`config.mk`:
```
export PLATFORM = ihp-sg13g2
export DESIGN_NAME = dram_traffic_gen
export DESIGN_NICKNAME = d
export VERILOG_FILES = /design/src/rtl/dram_traffic_gen.sv
export SDC_FILE = /design/constraint.sdc
export NUM_CORES = 1
export LEC_CHECK = 0
export BUFFER_PORTS_ARGS = -buffer_cell sg13g2_buf_2
export CAP_MARGIN = 40
export CORE_ASPECT_RATIO = 1.75
export CORE_UTILIZATION = 40
export CTS_BUF_LIST = sg13g2_buf_16
export DETAILED_ROUTE_END_ITERATION = 8
export MAX_ROUTING_LAYER = Metal4
export PLACE_DENSITY = 0.62
export SLEW_MARGIN = 20
export SYNTH_ARGS = -nofsm -noshare
export SYNTH_HDL_FRONTEND = slang
export SYNTH_SLANG_ARGS = --single-unit
```
`constraint.sdc`:
```
create_clock -name clk -period 3.2 [get_ports clk]
set_clock_uncertainty 0.15 [all_clocks]
set_input_delay 0 -clock clk [delete_from_list [all_inputs] [get_ports clk]]
set_output_delay 0 -clock clk [all_outputs]
set_load 0.05 [all_outputs]
```
`src/rtl/dram_traffic_gen.sv`:
```
// Write/read-back traffic generator and checker for the MIG 7-series app port.
// Fills NUM_WORDS UI words with a pattern, reads them back and counts mismatches.
module dram_traffic_gen #(
  parameter int ADDR_W      = 27,
  parameter int DATA_W      = 128,
  parameter int NUM_WORDS   = 3840,
  parameter int ADDR_STRIDE = 8,
  parameter int BASE_ADDR   = 0,
  localparam int IDX_W = (NUM_WORDS > 1) ? $clog2(NUM_WORDS) : 1
) (
  input  logic                clk,
  input  logic                reset,
  input  logic                start,
  input  logic                loop_en,
  input  logic [1:0]          pattern_sel,
  input  logic                init_calib_complete,
  input  logic                app_rdy,
  input  logic                app_wdf_rdy,
  input  logic                app_rd_data_valid,
  input  logic                app_rd_data_end,
  input  logic [DATA_W-1:0]   app_rd_data,
  output logic [ADDR_W-1:0]   app_addr,
  output logic [2:0]          app_cmd,
  output logic                app_en,
  output logic [DATA_W-1:0]   app_wdf_data,
  output logic                app_wdf_wren,
  output logic                app_wdf_end,
  output logic [DATA_W/8-1:0] app_wdf_mask,
  output logic                busy,
  output logic                done,
  output logic                pass,
  output logic [15:0]         error_count,
  output logic [IDX_W-1:0]    first_err_index,
  output logic [15:0]         pass_count
);

  localparam int LANES = DATA_W / 32;
  localparam int CNT_W = $clog2(NUM_WORDS + 1);
  localparam logic [CNT_W-1:0] LAST = CNT_W'(NUM_WORDS);

  typedef enum logic [2:0] {
    S_IDLE,
    S_WAIT_CAL,
    S_WRITE,
    S_READ,
    S_DONE
  } state_t;

  function automatic logic [DATA_W-1:0] pat_f(
    input logic [1:0]       sel,
    input logic [CNT_W-1:0] idx
  );
    logic [DATA_W-1:0] w;
    logic [31:0]       v;
    w = '0;
    for (int k = 0; k < LANES; k++) begin
      v = 32'(idx) * 32'(LANES) + 32'(k);
      case (sel)
        2'd1:    w[k*32 +: 32] = v;
        2'd2:    w[k*32 +: 32] = ~v;
        default: w[k*32 +: 32] = 32'h00AAAA00;
      endcase
    end
    return w;
  endfunction

  function automatic logic [ADDR_W-1:0] addr_f(
    input logic [CNT_W-1:0] idx
  );
    return ADDR_W'(64'(BASE_ADDR) + 64'(idx) * 64'(ADDR_STRIDE));
  endfunction

  state_t            state_q, state_d;
  logic [1:0]        sel_q, sel_d;
  logic [CNT_W-1:0]  cmd_cnt_q, cmd_cnt_d;
  logic [CNT_W-1:0]  wd_cnt_q, wd_cnt_d;
  logic [CNT_W-1:0]  rd_cnt_q, rd_cnt_d;
  logic              cmp_vld_q, cmp_vld_d;
  logic              cmp_err_q, cmp_err_d;
  logic [IDX_W-1:0]  cmp_idx_q, cmp_idx_d;
  logic [ADDR_W-1:0] addr_q, addr_d;
  logic [2:0]        cmdo_q, cmdo_d;
  logic              en_q, en_d;
  logic [DATA_W-1:0] wdata_q, wdata_d;
  logic              wren_q, wren_d;
  logic              busy_q, busy_d;
  logic              done_q, done_d;
  logic              pass_q, pass_d;
  logic [15:0]       err_q, err_d;
  logic [IDX_W-1:0]  first_q, first_d;
  logic [15:0]       pcnt_q, pcnt_d;

  logic [CNT_W-1:0]  cmd_nx, wd_nx, rd_nx;
  logic              go_start, go_write;
  logic              unused_rd_end;

  assign cmd_nx = cmd_cnt_q + CNT_W'(1);
  assign wd_nx  = wd_cnt_q + CNT_W'(1);
  assign rd_nx  = rd_cnt_q + CNT_W'(1);
  assign unused_rd_end = app_rd_data_end;

  always_comb begin
    state_d   = state_q;
    sel_d     = sel_q;
    cmd_cnt_d = cmd_cnt_q;
    wd_cnt_d  = wd_cnt_q;
    rd_cnt_d  = rd_cnt_q;
    cmp_vld_d = 1'b0;
    cmp_err_d = 1'b0;
    cmp_idx_d = cmp_idx_q;
    addr_d    = addr_q;
    cmdo_d    = cmdo_q;
    en_d      = en_q;
    wdata_d   = wdata_q;
    wren_d    = wren_q;
    err_d     = err_q;
    first_d   = first_q;
    pcnt_d    = pcnt_q;
    go_start  = 1'b0;
    go_write  = 1'b0;

    // Second comparator stage: fold the registered compare into the counters.
    if (cmp_vld_q && cmp_err_q) begin
      if (err_q == 16'd0) first_d = cmp_idx_q;
      if (err_q != 16'hFFFF) err_d = err_q + 16'd1;
    end

    unique case (state_q)
      S_IDLE: go_start = start;
      S_WAIT_CAL: go_write = init_calib_complete;
      S_WRITE: begin
        if (en_q && app_rdy) begin
          cmd_cnt_d = cmd_nx;
          en_d      = cmd_nx < LAST;
          addr_d    = addr_f(cmd_nx);
        end
        if (wren_q && app_wdf_rdy) begin
          wd_cnt_d = wd_nx;
          wren_d   = wd_nx < LAST;
          wdata_d  = (wd_nx < LAST) ? pat_f(sel_q, wd_nx) : '0;
        end
        if (cmd_cnt_q == LAST && wd_cnt_q == LAST) begin
          state_d   = S_READ;
          cmd_cnt_d = '0;
          en_d      = 1'b1;
          addr_d    = addr_f(CNT_W'(0));
          cmdo_d    = 3'b001;
          wren_d    = 1'b0;
          wdata_d   = '0;
        end
      end
      S_READ: begin
        if (en_q && app_rdy) begin
          cmd_cnt_d = cmd_nx;
          en_d      = cmd_nx < LAST;
          addr_d    = addr_f(cmd_nx);
        end
        if (app_rd_data_valid && rd_cnt_q < LAST) begin
          rd_cnt_d  = rd_nx;
          cmp_vld_d = 1'b1;
          cmp_err_d = app_rd_data != pat_f(sel_q, rd_cnt_q);
          cmp_idx_d = IDX_W'(rd_cnt_q);
        end
        if (rd_cnt_q == LAST) begin
          state_d = S_DONE;
          en_d    = 1'b0;
          pcnt_d  = pcnt_q + 16'd1;
        end
      end
      S_DONE: begin
        if (loop_en) go_write = 1'b1;
        else go_start = start;
      end
      default: state_d = S_IDLE;
    endcase

    if (go_start) begin
      state_d = S_WAIT_CAL;
      sel_d   = pattern_sel;
      err_d   = '0;
      first_d = '0;
      pcnt_d  = '0;
    end

    if (go_write) begin
      state_d   = S_WRITE;
      cmd_cnt_d = '0;
      wd_cnt_d  = '0;
      rd_cnt_d  = '0;
      en_d      = 1'b1;
      addr_d    = addr_f(CNT_W'(0));
      cmdo_d    = 3'b000;
      wren_d    = 1'b1;
      wdata_d   = pat_f(sel_q, CNT_W'(0));
    end
  end

  assign busy_d = (state_d == S_WAIT_CAL) ||
                  (state_d == S_WRITE) ||
                  (state_d == S_READ);
  assign done_d = state_d == S_DONE;
  assign pass_d = done_d && (err_d == 16'd0);

  always_ff @(posedge clk) begin
    if (reset) begin
      state_q   <= S_IDLE;
      sel_q     <= '0;
      cmd_cnt_q <= '0;
      wd_cnt_q  <= '0;
      rd_cnt_q  <= '0;
      cmp_vld_q <= 1'b0;
      cmp_err_q <= 1'b0;
      cmp_idx_q <= '0;
      addr_q    <= '0;
      cmdo_q    <= '0;
      en_q      <= 1'b0;
      wdata_q   <= '0;
      wren_q    <= 1'b0;
      busy_q    <= 1'b0;
      done_q    <= 1'b0;
      pass_q    <= 1'b0;
      err_q     <= '0;
      first_q   <= '0;
      pcnt_q    <= '0;
    end else begin
      state_q   <= state_d;
      sel_q     <= sel_d;
      cmd_cnt_q <= cmd_cnt_d;
      wd_cnt_q  <= wd_cnt_d;
      rd_cnt_q  <= rd_cnt_d;
      cmp_vld_q <= cmp_vld_d;
      cmp_err_q <= cmp_err_d;
      cmp_idx_q <= cmp_idx_d;
      addr_q    <= addr_d;
      cmdo_q    <= cmdo_d;
      en_q      <= en_d;
      wdata_q   <= wdata_d;
      wren_q    <= wren_d;
      busy_q    <= busy_d;
      done_q    <= done_d;
      pass_q    <= pass_d;
      err_q     <= err_d;
      first_q   <= first_d;
      pcnt_q    <= pcnt_d;
    end
  end

  assign app_addr        = addr_q;
  assign app_cmd         = cmdo_q;
  assign app_en          = en_q;
  assign app_wdf_data    = wdata_q;
  assign app_wdf_wren    = wren_q;
  assign app_wdf_end     = wren_q;
  assign app_wdf_mask    = '0;
  assign busy            = busy_q;
  assign done            = done_q;
  assign pass            = pass_q;
  assign error_count     = err_q;
  assign first_err_index = first_q;
  assign pass_count      = pcnt_q;

endmodule

```
==> metrics.yaml, run 1 <==
floorplanning:
  rows: 74
  core_region_area_um2: 45000
  die-area_um2: 62100
  tap_cells: 0
  io_pins: 363
  die_w_um: 196
  die-height_um: 317
  initial_utilization: 0.404
cts:
  numCtsBuffers: 49
  ctsHoldBuffers: 19
  postCtsSetupBuffers: 0
  tritoncts: "built"
  clk_latency_ns: 0.29
  htreeDepth: 5
  clkSinkCount: 146
  cts_root_buffer: "buf_16"
  clk_pin_slew_worst_paths_ns: 0.02
  cts-resized-gates: 0
  clock_path_buffers: 3
sta:
  clock.fmax_mhz: 328
  period_minus_slack_ns: 3.05
  fin_setup_tns_ns: 0
  rsz0062_at_grt: "false"
  fin_crit_sh: 0.954
  drv_fanout: 1
  hold_viol_final: 0
  relSlewSlack: 0.813
  drv_slew: 0
  tightest_slew_ns: 0.469
  setup_viol: 0
worst_setup_path:
  rrSetupSlack_ns: 0.15
  reg2reg_from: "sel_q[0]"
  path_class: "reg -> reg"
  cp-endpoint: "cmp_err_q"
  slowest_stage: "dlygate4sd3_1"
  path_depth: 13
  crit_fanout: 8
  cp_num_buf_inv: 7
  cp.arrival_ns: 3.07
  r2r_cells: 13
  cpLargestDelayFamily: "buffers and inverters"
  startpoint_type: "flop"
  critical_path_required_ns: 3.22
  cpPeakStageDelay_ns: 0.47
  crit_chain: "buf_1 -> buf_1 -> buf_1 -> buf_1 -> buf_1 -> a21o_1 -> a22oi_1 -> a22oi_1 -> nand4_1 -> nor4_1 -> dlygate4sd3_1 -> a21oi_1 -> dlygate4sd3_1"
  r2r_end: "cmp_err_q"
  endpoint_kind: "flop"
  cp_common_cell: "buf_1"
  cp-startpoint: "sel_q[0]"
yosys:
  synth_seq_cells: 146
  ys_warn_count: 1
  synth_seq_area_share: 0.394
  synthTopCellsByArea: "dfrbpq_1 39%, buf_1 7.9%, nor2_1 5.0%"
  ys_types: 38
  syn-instance-count: 1314
  synthFlopType: "dfrbpq_1"
  synth_area_um2: 18200
  synth_top_area_frac: 0.394
  yosysTopAreaCell: "dfrbpq_1"
  avgSynthCellArea_um2: 13.8
global_routing:
  grt_overflow: 0
  grt_start_max_net_pins: 17
  grt_use_total: 0.134
  antenna_found_initial: 0
  grt_pass1_wl_mm: 69.6
  grt_pass1_vias: 9783
place:
  portBuffers: 343
  place_hpwl_mm: 37.9
  dpl_cell_area_um2: 21100
  gp_congestion: 0.784
pwr:
  p_leak_nw: 1470
  peakVddDrop_v: 0.00825
  p_per_area_nw_per_um2: 256
routing:
  avgRoutedWirePerCell_um: 26.4
  drt_iter0_markers: 760
  viasPerCell: 5.64
  vias: 9859
  drc_errors: 0
  antenna_left: 0
  wirelength_mm: 46.2
  detail_route.first_pass.iterations: 5
status:
  outcome: "finished, violations left"
  violations: "fanout limit"
finish:
  final_cell_area_um2: 23800
  drive_gt1_frac: 0.230
  diodes: 0
  multi_input_area_um2: 8790
  regArea_um2: 7150
  most-common-layout-cells: "343 x buf_2, 146 x dfrbpq_1, 146 x tiehi"
  fin_nets: 1876
  area_growth_pct: 30.8
  finalCoreUtilization: 0.528
  layout_commonest_cell: "buf_2"
  nFillCells: 2577
run:
  drv_cap: 0
hold_path:
  hp-class: "reg -> reg"
-- synth_stat cells (3+ instances only) --
master    number
nor4_2         3
nor2_1       126
a22oi_1       32
mux2_1        22
a21oi_1       68
nand3b_1      11
or2_1         14
buf_1        197
dfrbpq_1     146
a21o_1        20
nor3_1        28
or4_1         11
buf_4          8
inv_1         47
nor4_1        29
buf_8          3
nand2_1      116
nand2b_1      52
buf_2         31
and2_1        31
nor3_2         4
or3_1          7
nand3_1       32
nand4_1       46
and3_1         9
a221oi_1      21
xnor2_1       44
o21ai_1       82
nor2b_1       31
xor2_1        29
and4_1         7
-- area by class of cell --
class                   count  share of cell area
multi-input cells         879               0.370
flip-flops and latches    146               0.301
repair buffers            450               0.171
clock buffers              49              0.0936
tie cells                 164              0.0501
inverters                  47              0.0108
clock inverters            14             0.00321
-- power breakdown --
group	total [W]	internal (W)	switching, W
logic	0.000549	0.000178	0.000371
clock network	0.00302	0.00223	0.000788
registers	0.00252	0.00250	0.0000174
total	0.00609	0.00491	0.00118
-- metal layers --
layer	global-route usage	share of wire	wire [um]
Metal5	-	0	0
Metal2	0.247	0.52	24100
Metal4	0.00260	0.043	1980
Metal3	0.148	0.44	20100
-- cells by family (layout without fill, tap and decap cells) --
logic type                Yosys count  after routing  share of synthesized area
muxes                              22             22                     0.0220
xor gates and xnor gates           73             73                     0.0584
DFF                               146            146                      0.394
and+or+nand+nor                   560            560                      0.278
AOI/OAI and AO/OA                 224            224                      0.126
buffers and inverters             287            560                      0.121
other                               2            164                   0.000799
-- worst reg2reg max path, stage by stage (launching register included) --
cell           delay [ns]
dfrbpq_1             0.17
buf_1                0.15
buf_1                0.17
buf_1                0.21
buf_1                0.21
buf_1                0.20
a21o_1               0.14
a22oi_1              0.07
a22oi_1              0.17
nand4_1              0.16
nor4_1               0.20
dlygate4sd3_1        0.47
a21oi_1              0.07
dlygate4sd3_1        0.39
-- flip-flops by register name (all words and copies together) (netlist names) --
name,count
sel_q,2
busy,1
error_count,16
app_wdf_data,15
pass,1
first_err_index,12
wd_cnt_q,12
state_q,3
app_wdf_end,1
rd_cnt_q,12
cmp_vld_q,1
app_addr,27
cmp_idx_q,12
cmp_err_q,1
pass_count,16
app_en,1
app_cmd,1
cmd_cnt_q,12
-- per-stage QoR --
step / std cells / setup slack [ns] / total power [W] / hold slack [ns]
floorplan: 1476 / 1.39 / 0.00290 / -0.0442
global placement: 1667 / 0.916 / 0.00306 / 0.0810
detailed placement: 1667 / 0.877 / 0.00307 / 0.0792
CTS: 1749 / 0.204 / 0.00612 / 0.121
global route: 1749 / 0.00336 / 0.00625 / 0.129
finish: 1749 / 0.147 / 0.00609 / 0.117
-- how the worst min path moves through the flow --
stage / from / to / depth (start not counted)
6_report: app_addr[15] / app_addr[15] / 1
5_1_grt: app_addr[18] / app_addr[18] / 1
4_1_cts: app_addr[15] / app_addr[15] / 1
3_5_place_dp: pattern_sel[1] / sel_q[1] / 3
3_3_place_gp: pattern_sel[1] / sel_q[1] / 3
2_1_floorplan: pattern_sel[0] / sel_q[0] / 2
Power figures use the tool's default switching activity.
==> run 2: changes to the inputs <==
- PLACE_DENSITY: 0.62 -> unset
==> metrics.yaml, run 2 (synthesis results as in run 1) <==
cts:
  cts-resized-gates: 0
  clock_path_buffers: 3
  tritoncts: "built"
  clk_pin_slew_worst_paths_ns: 0.02
  cts_root_buffer: "buf_16"
  htreeDepth: 5
  clk_latency_ns: 0.29
  ctsHoldBuffers: 14
  postCtsSetupBuffers: 0
  clkSinkCount: 146
  numCtsBuffers: 49
routing:
  drt-metal2-wl_mm: 24.9
  viasPerCell: 5.60
  avgRoutedWirePerCell_um: 26.5
  drt_iter0_markers: 617
  wl_metal4_mm: 2.34
  metal3_length_mm: 18.9
  drc_errors: 0
  detail_route.first_pass.iterations: 5
  vias: 9759
  antenna_left: 0
  wirelength_mm: 46.2
place:
  portBuffers: 343
  dp.cells: 1665
  place_hpwl_mm: 38.0
  gp_congestion: 0.714
global_routing:
  grt_pass1_wl_mm: 70.1
  grt_pass1_vias: 9827
  grt_use_total: 0.135
  antenna_found_initial: 0
  grt_overflow: 0
  grt_start_max_net_pins: 17
sta:
  fin_setup_tns_ns: 0
  period_minus_slack_ns: 2.55
  clock.fmax_mhz: 393
  tightest_slew_ns: 0.486
  fin_worst_hold_slack_ns: 0.119
  setup_viol: 0
  relSlewSlack: 0.806
  fin_crit_sh: 0.796
  drv_fanout: 1
  rsz0062_at_grt: "false"
  hold_viol_final: 0
  drv_slew: 0
pwr:
  peakVddDrop_v: 0.00436
  power_w: 0.00608
  p_per_area_nw_per_um2: 257
  p_leak_nw: 1470
floorplanning:
  io_pins: 363
  core_region_area_um2: 45000
  die-area_um2: 62100
  rows: 74
  die-height_um: 317
  tap_cells: 0
  initial_utilization: 0.404
  die_w_um: 196
finish:
  layout_commonest_cell: "buf_2"
  diodes: 0
  fin_cells: 1742
  drive_gt1_frac: 0.231
  area_growth_pct: 30.3
  fin_nets: 1869
  most-common-layout-cells: "343 x buf_2, 146 x dfrbpq_1, 146 x tiehi"
  largest_register_ffs: 27
status:
  outcome: "finished, violations left"
  violations: "fanout limit"
worst_setup_path:
  r2r_cells: 11
  path_class: "reg -> reg"
  crit_fanout: 7
  cp_common_cell: "buf_1"
  r2r_end: "cmp_err_q"
  critical_path_required_ns: 3.22
  slowest_stage: "dlygate4sd3_1"
  rrSetupSlack_ns: 0.65
  reg2reg_from: "sel_q[0]"
  crit_chain: "buf_1 -> buf_1 -> inv_1 -> buf_1 -> nand2_1 -> a221oi_1 -> a221oi_1 -> or4_1 -> nor4_1 -> a21oi_1 -> dlygate4sd3_1"
  cp.arrival_ns: 2.56
  endpoint_kind: "flop"
  startpoint_type: "flop"
  cpPeakStageDelay_ns: 0.39
hold_path:
  hp-class: "reg -> reg"
  hold_end: "app_addr[23]"
  hp-start: "app_addr[23]"
  min_path_cells: 1
run:
  drv_cap: 0
run 2: changes by cell type in the layout (fill, tap and decap cells not counted):
cell,change
dlygate4sd3_1,-5
buf_1,-2
run 2: final cells by class:
class	instances	area (um2)
Fill cell	2624	21300
Inverter	47	256
Tie cell	164	1190
Timing Repair Buffer	443	3960
Clock buffer	49	2220
Multi-Input combinational cell	879	8790
Clock inverter	14	76.2
Sequential cell	146	7150
run 2: worst max-delay path by stage:
stage              startpoint         endpoint  slack (ns)  depth (start not counted)
2_1_floorplan  error_count[0]  error_count[14]        1.39                         10
3_3_place_gp         sel_q[0]        cmp_err_q        1.09                         10
3_5_place_dp         sel_q[0]        cmp_err_q        1.05                         10
4_1_cts              sel_q[0]        cmp_err_q        0.66                         11
5_1_grt              sel_q[0]        cmp_err_q        0.57                         11
6_report             sel_q[0]        cmp_err_q        0.65                         11
run 2: critical path: cells and delay by family (launching register included):
family | cells | cell delay [ns]
AO/OA/AOI/OAI | 3 | 0.40
buffers and inverters | 5 | 1.09
flip-flops | 1 | 0.18
AND/OR/NAND/NOR | 3 | 0.60
run 2: routing by layer:
layer,track usage,share of wire,vias up
Metal1,-,-,5134
Metal2,0.257,0.54,4336
Metal3,0.141,0.41,289
Metal4,0.00583,0.051,0
Metal5,-,0,-
run 2: power breakdown:
group	switching [W]	internal [W]
Sequential	0.0000190	0.00250
Combinational	0.000369	0.000174
Clock	0.000787	0.00223
Total	0.00117	0.00490
run 2: metrics by stage:
stage	setup slack (ns)	area (um2)	utilization
floorplan	1.39	19300	-
global route	0.571	23700	0.526
global placement	1.09	21100	0.470
finish	0.654	23700	0.526
detailed placement	1.05	21100	0.470
CTS	0.662	23700	0.526
==> run 3: changes to the inputs <==
- clock period: 3.2 -> 2.35 ns (I/O delays scaled with it)
==> metrics.yaml, run 3 (synthesis results as in run 1) <==
run:
  drv_cap: 0
routing:
  viasPerCell: 5.64
  wirelength_mm: 46.6
  antenna_left: 0
  vias: 9897
  wl_metal4_mm: 2.12
  metal3_length_mm: 19.1
  detail_route.first_pass.iterations: 5
  highest_layer: "Metal4"
  avgRoutedWirePerCell_um: 26.5
  drc_errors: 0
  drt_iter0_markers: 632
  drt-metal2-wl_mm: 25.4
floorplanning:
  io_pins: 363
  rows: 74
  core_region_area_um2: 45000
  die-area_um2: 62100
  initial_utilization: 0.404
  die_w_um: 196
  tap_cells: 0
  die-height_um: 317
sta:
  tightest_slew_ns: 0.436
  rsz0062_at_grt: "false"
  drv_slew: 0
  drv_fanout: 1
  setup_viol: 0
  fin_crit_sh: 0.949
  fin_setup_tns_ns: 0
  relSlewSlack: 0.826
  hold_viol_final: 0
  period_minus_slack_ns: 2.23
  clock.fmax_mhz: 449
cts:
  clkSinkCount: 146
  numCtsBuffers: 49
  clock_path_buffers: 3
  clk_latency_ns: 0.29
  cts_root_buffer: "buf_16"
  tritoncts: "built"
  htreeDepth: 5
  postCtsSetupBuffers: 0
  clk_pin_slew_worst_paths_ns: 0.02
global_routing:
  grt_pass1_vias: 9860
  antenna_found_initial: 0
  grt_pass1_wl_mm: 70.3
  grt_overflow: 0
  grt_start_max_net_pins: 17
  grt_use_total: 0.135
worst_setup_path:
  path_class: "reg -> reg"
  slowest_stage: "dlygate4sd3_1"
  crit_chain: "buf_1 -> inv_2 -> buf_1 -> mux2_1 -> mux2_1 -> nand4_1 -> or4_1 -> dlygate4sd3_1 -> a221oi_1 -> a21oi_1"
  critical_path_required_ns: 2.35
  cpPeakStageDelay_ns: 0.38
  endpoint_kind: "flop"
  crit_fanout: 8
  cp.arrival_ns: 2.23
  r2r_end: "cmp_err_q"
  r2r_cells: 10
  startpoint_type: "flop"
  reg2reg_from: "sel_q[0]"
  rrSetupSlack_ns: 0.12
finish:
  diodes: 0
  most-common-layout-cells: "348 x buf_2, 146 x dfrbpq_1, 146 x tiehi"
  finalCoreUtilization: 0.531
  fin_nets: 1883
  largest_register_ffs: 27
  fin_cells: 1756
  layout_commonest_cell: "buf_2"
  drive_gt1_frac: 0.236
  area_growth_pct: 31.4
place:
  place_hpwl_mm: 38.5
  dp.cells: 1676
  portBuffers: 343
  gp_congestion: 0.708
status:
  outcome: "finished, violations left"
  violations: "fanout limit"
hold_path:
  hp-class: "in -> reg"
  hold_end: "cmp_err_q"
  min_path_cells: 7
  hp-start: "app_rd_data[4]"
pwr:
  p_per_area_nw_per_um2: 348
  p_leak_nw: 1460
  peakVddDrop_v: 0.00586
[run 3: layout make-up]
type                       instances  area (um2)
clock buffer                      49        2220
clock inverter                    14        76.2
fill                            2643       21100
inverter                          47         258
multi-input combinational        879        8800
sequential                       146        7150
tie                              164        1190
timing repair buffer             457        4170
[run 3: worst max-delay path, delay by kind of cell, from the launching register on]
kind	cells	cell delay, ns
buffers and inverters	4	0.85
AOI/OAI and AO/OA	2	0.21
and+or+nand+nor	2	0.33
DFF	1	0.22
muxes	2	0.34
[run 3: routing by layer]
layer | track usage | vias to the layer above
Metal1 | - | 5173
Metal5 | - | -
Metal4 | 0.00246 | 0
Metal2 | 0.261 | 4434
Metal3 | 0.141 | 290
[run 3: power by group]
part / switching (W) / internal, W / total [W]
sequential: 0.0000265 / 0.00341 / 0.00343
combinational: 0.000504 / 0.000244 / 0.000749
clock: 0.00108 / 0.00303 / 0.00411
[run 3: worst max path at each step]
stage / start / end / slack, ns / cells past startpoint
after floorplan: error_count[0] / error_count[14] / 0.54 / 10
after global placement: sel_q[0] / cmp_err_q / 0.35 / 7
after detailed placement: wd_cnt_q[2] / app_wdf_data[101] / 0.35 / 7
after CTS: sel_q[0] / cmp_err_q / 0.05 / 10
after global routing: sel_q[0] / cmp_err_q / 0.01 / 10
final: sel_q[0] / cmp_err_q / 0.12 / 10
[run 3: metrics by stage]
stage                     area, um2  hold WS [ns]  total power [W]  setup WS [ns]
after floorplan               19300       -0.0442          0.00395          0.538
after global placement        21300        0.0329          0.00417          0.349
after detailed placement      21300        0.0381          0.00418          0.348
after CTS                     23900        0.0104          0.00833         0.0465
after global routing          23900        0.0217          0.00852         0.0149
final                         23900        0.0270          0.00830          0.121
[run 3: what timing repair did]
item / CTS / global route
gates resized for setup: 0 / 3
endpoints found under the setup margin: 0 / 1
hold endpoints to repair: 38 / 0
hold buffers: 17 / 0
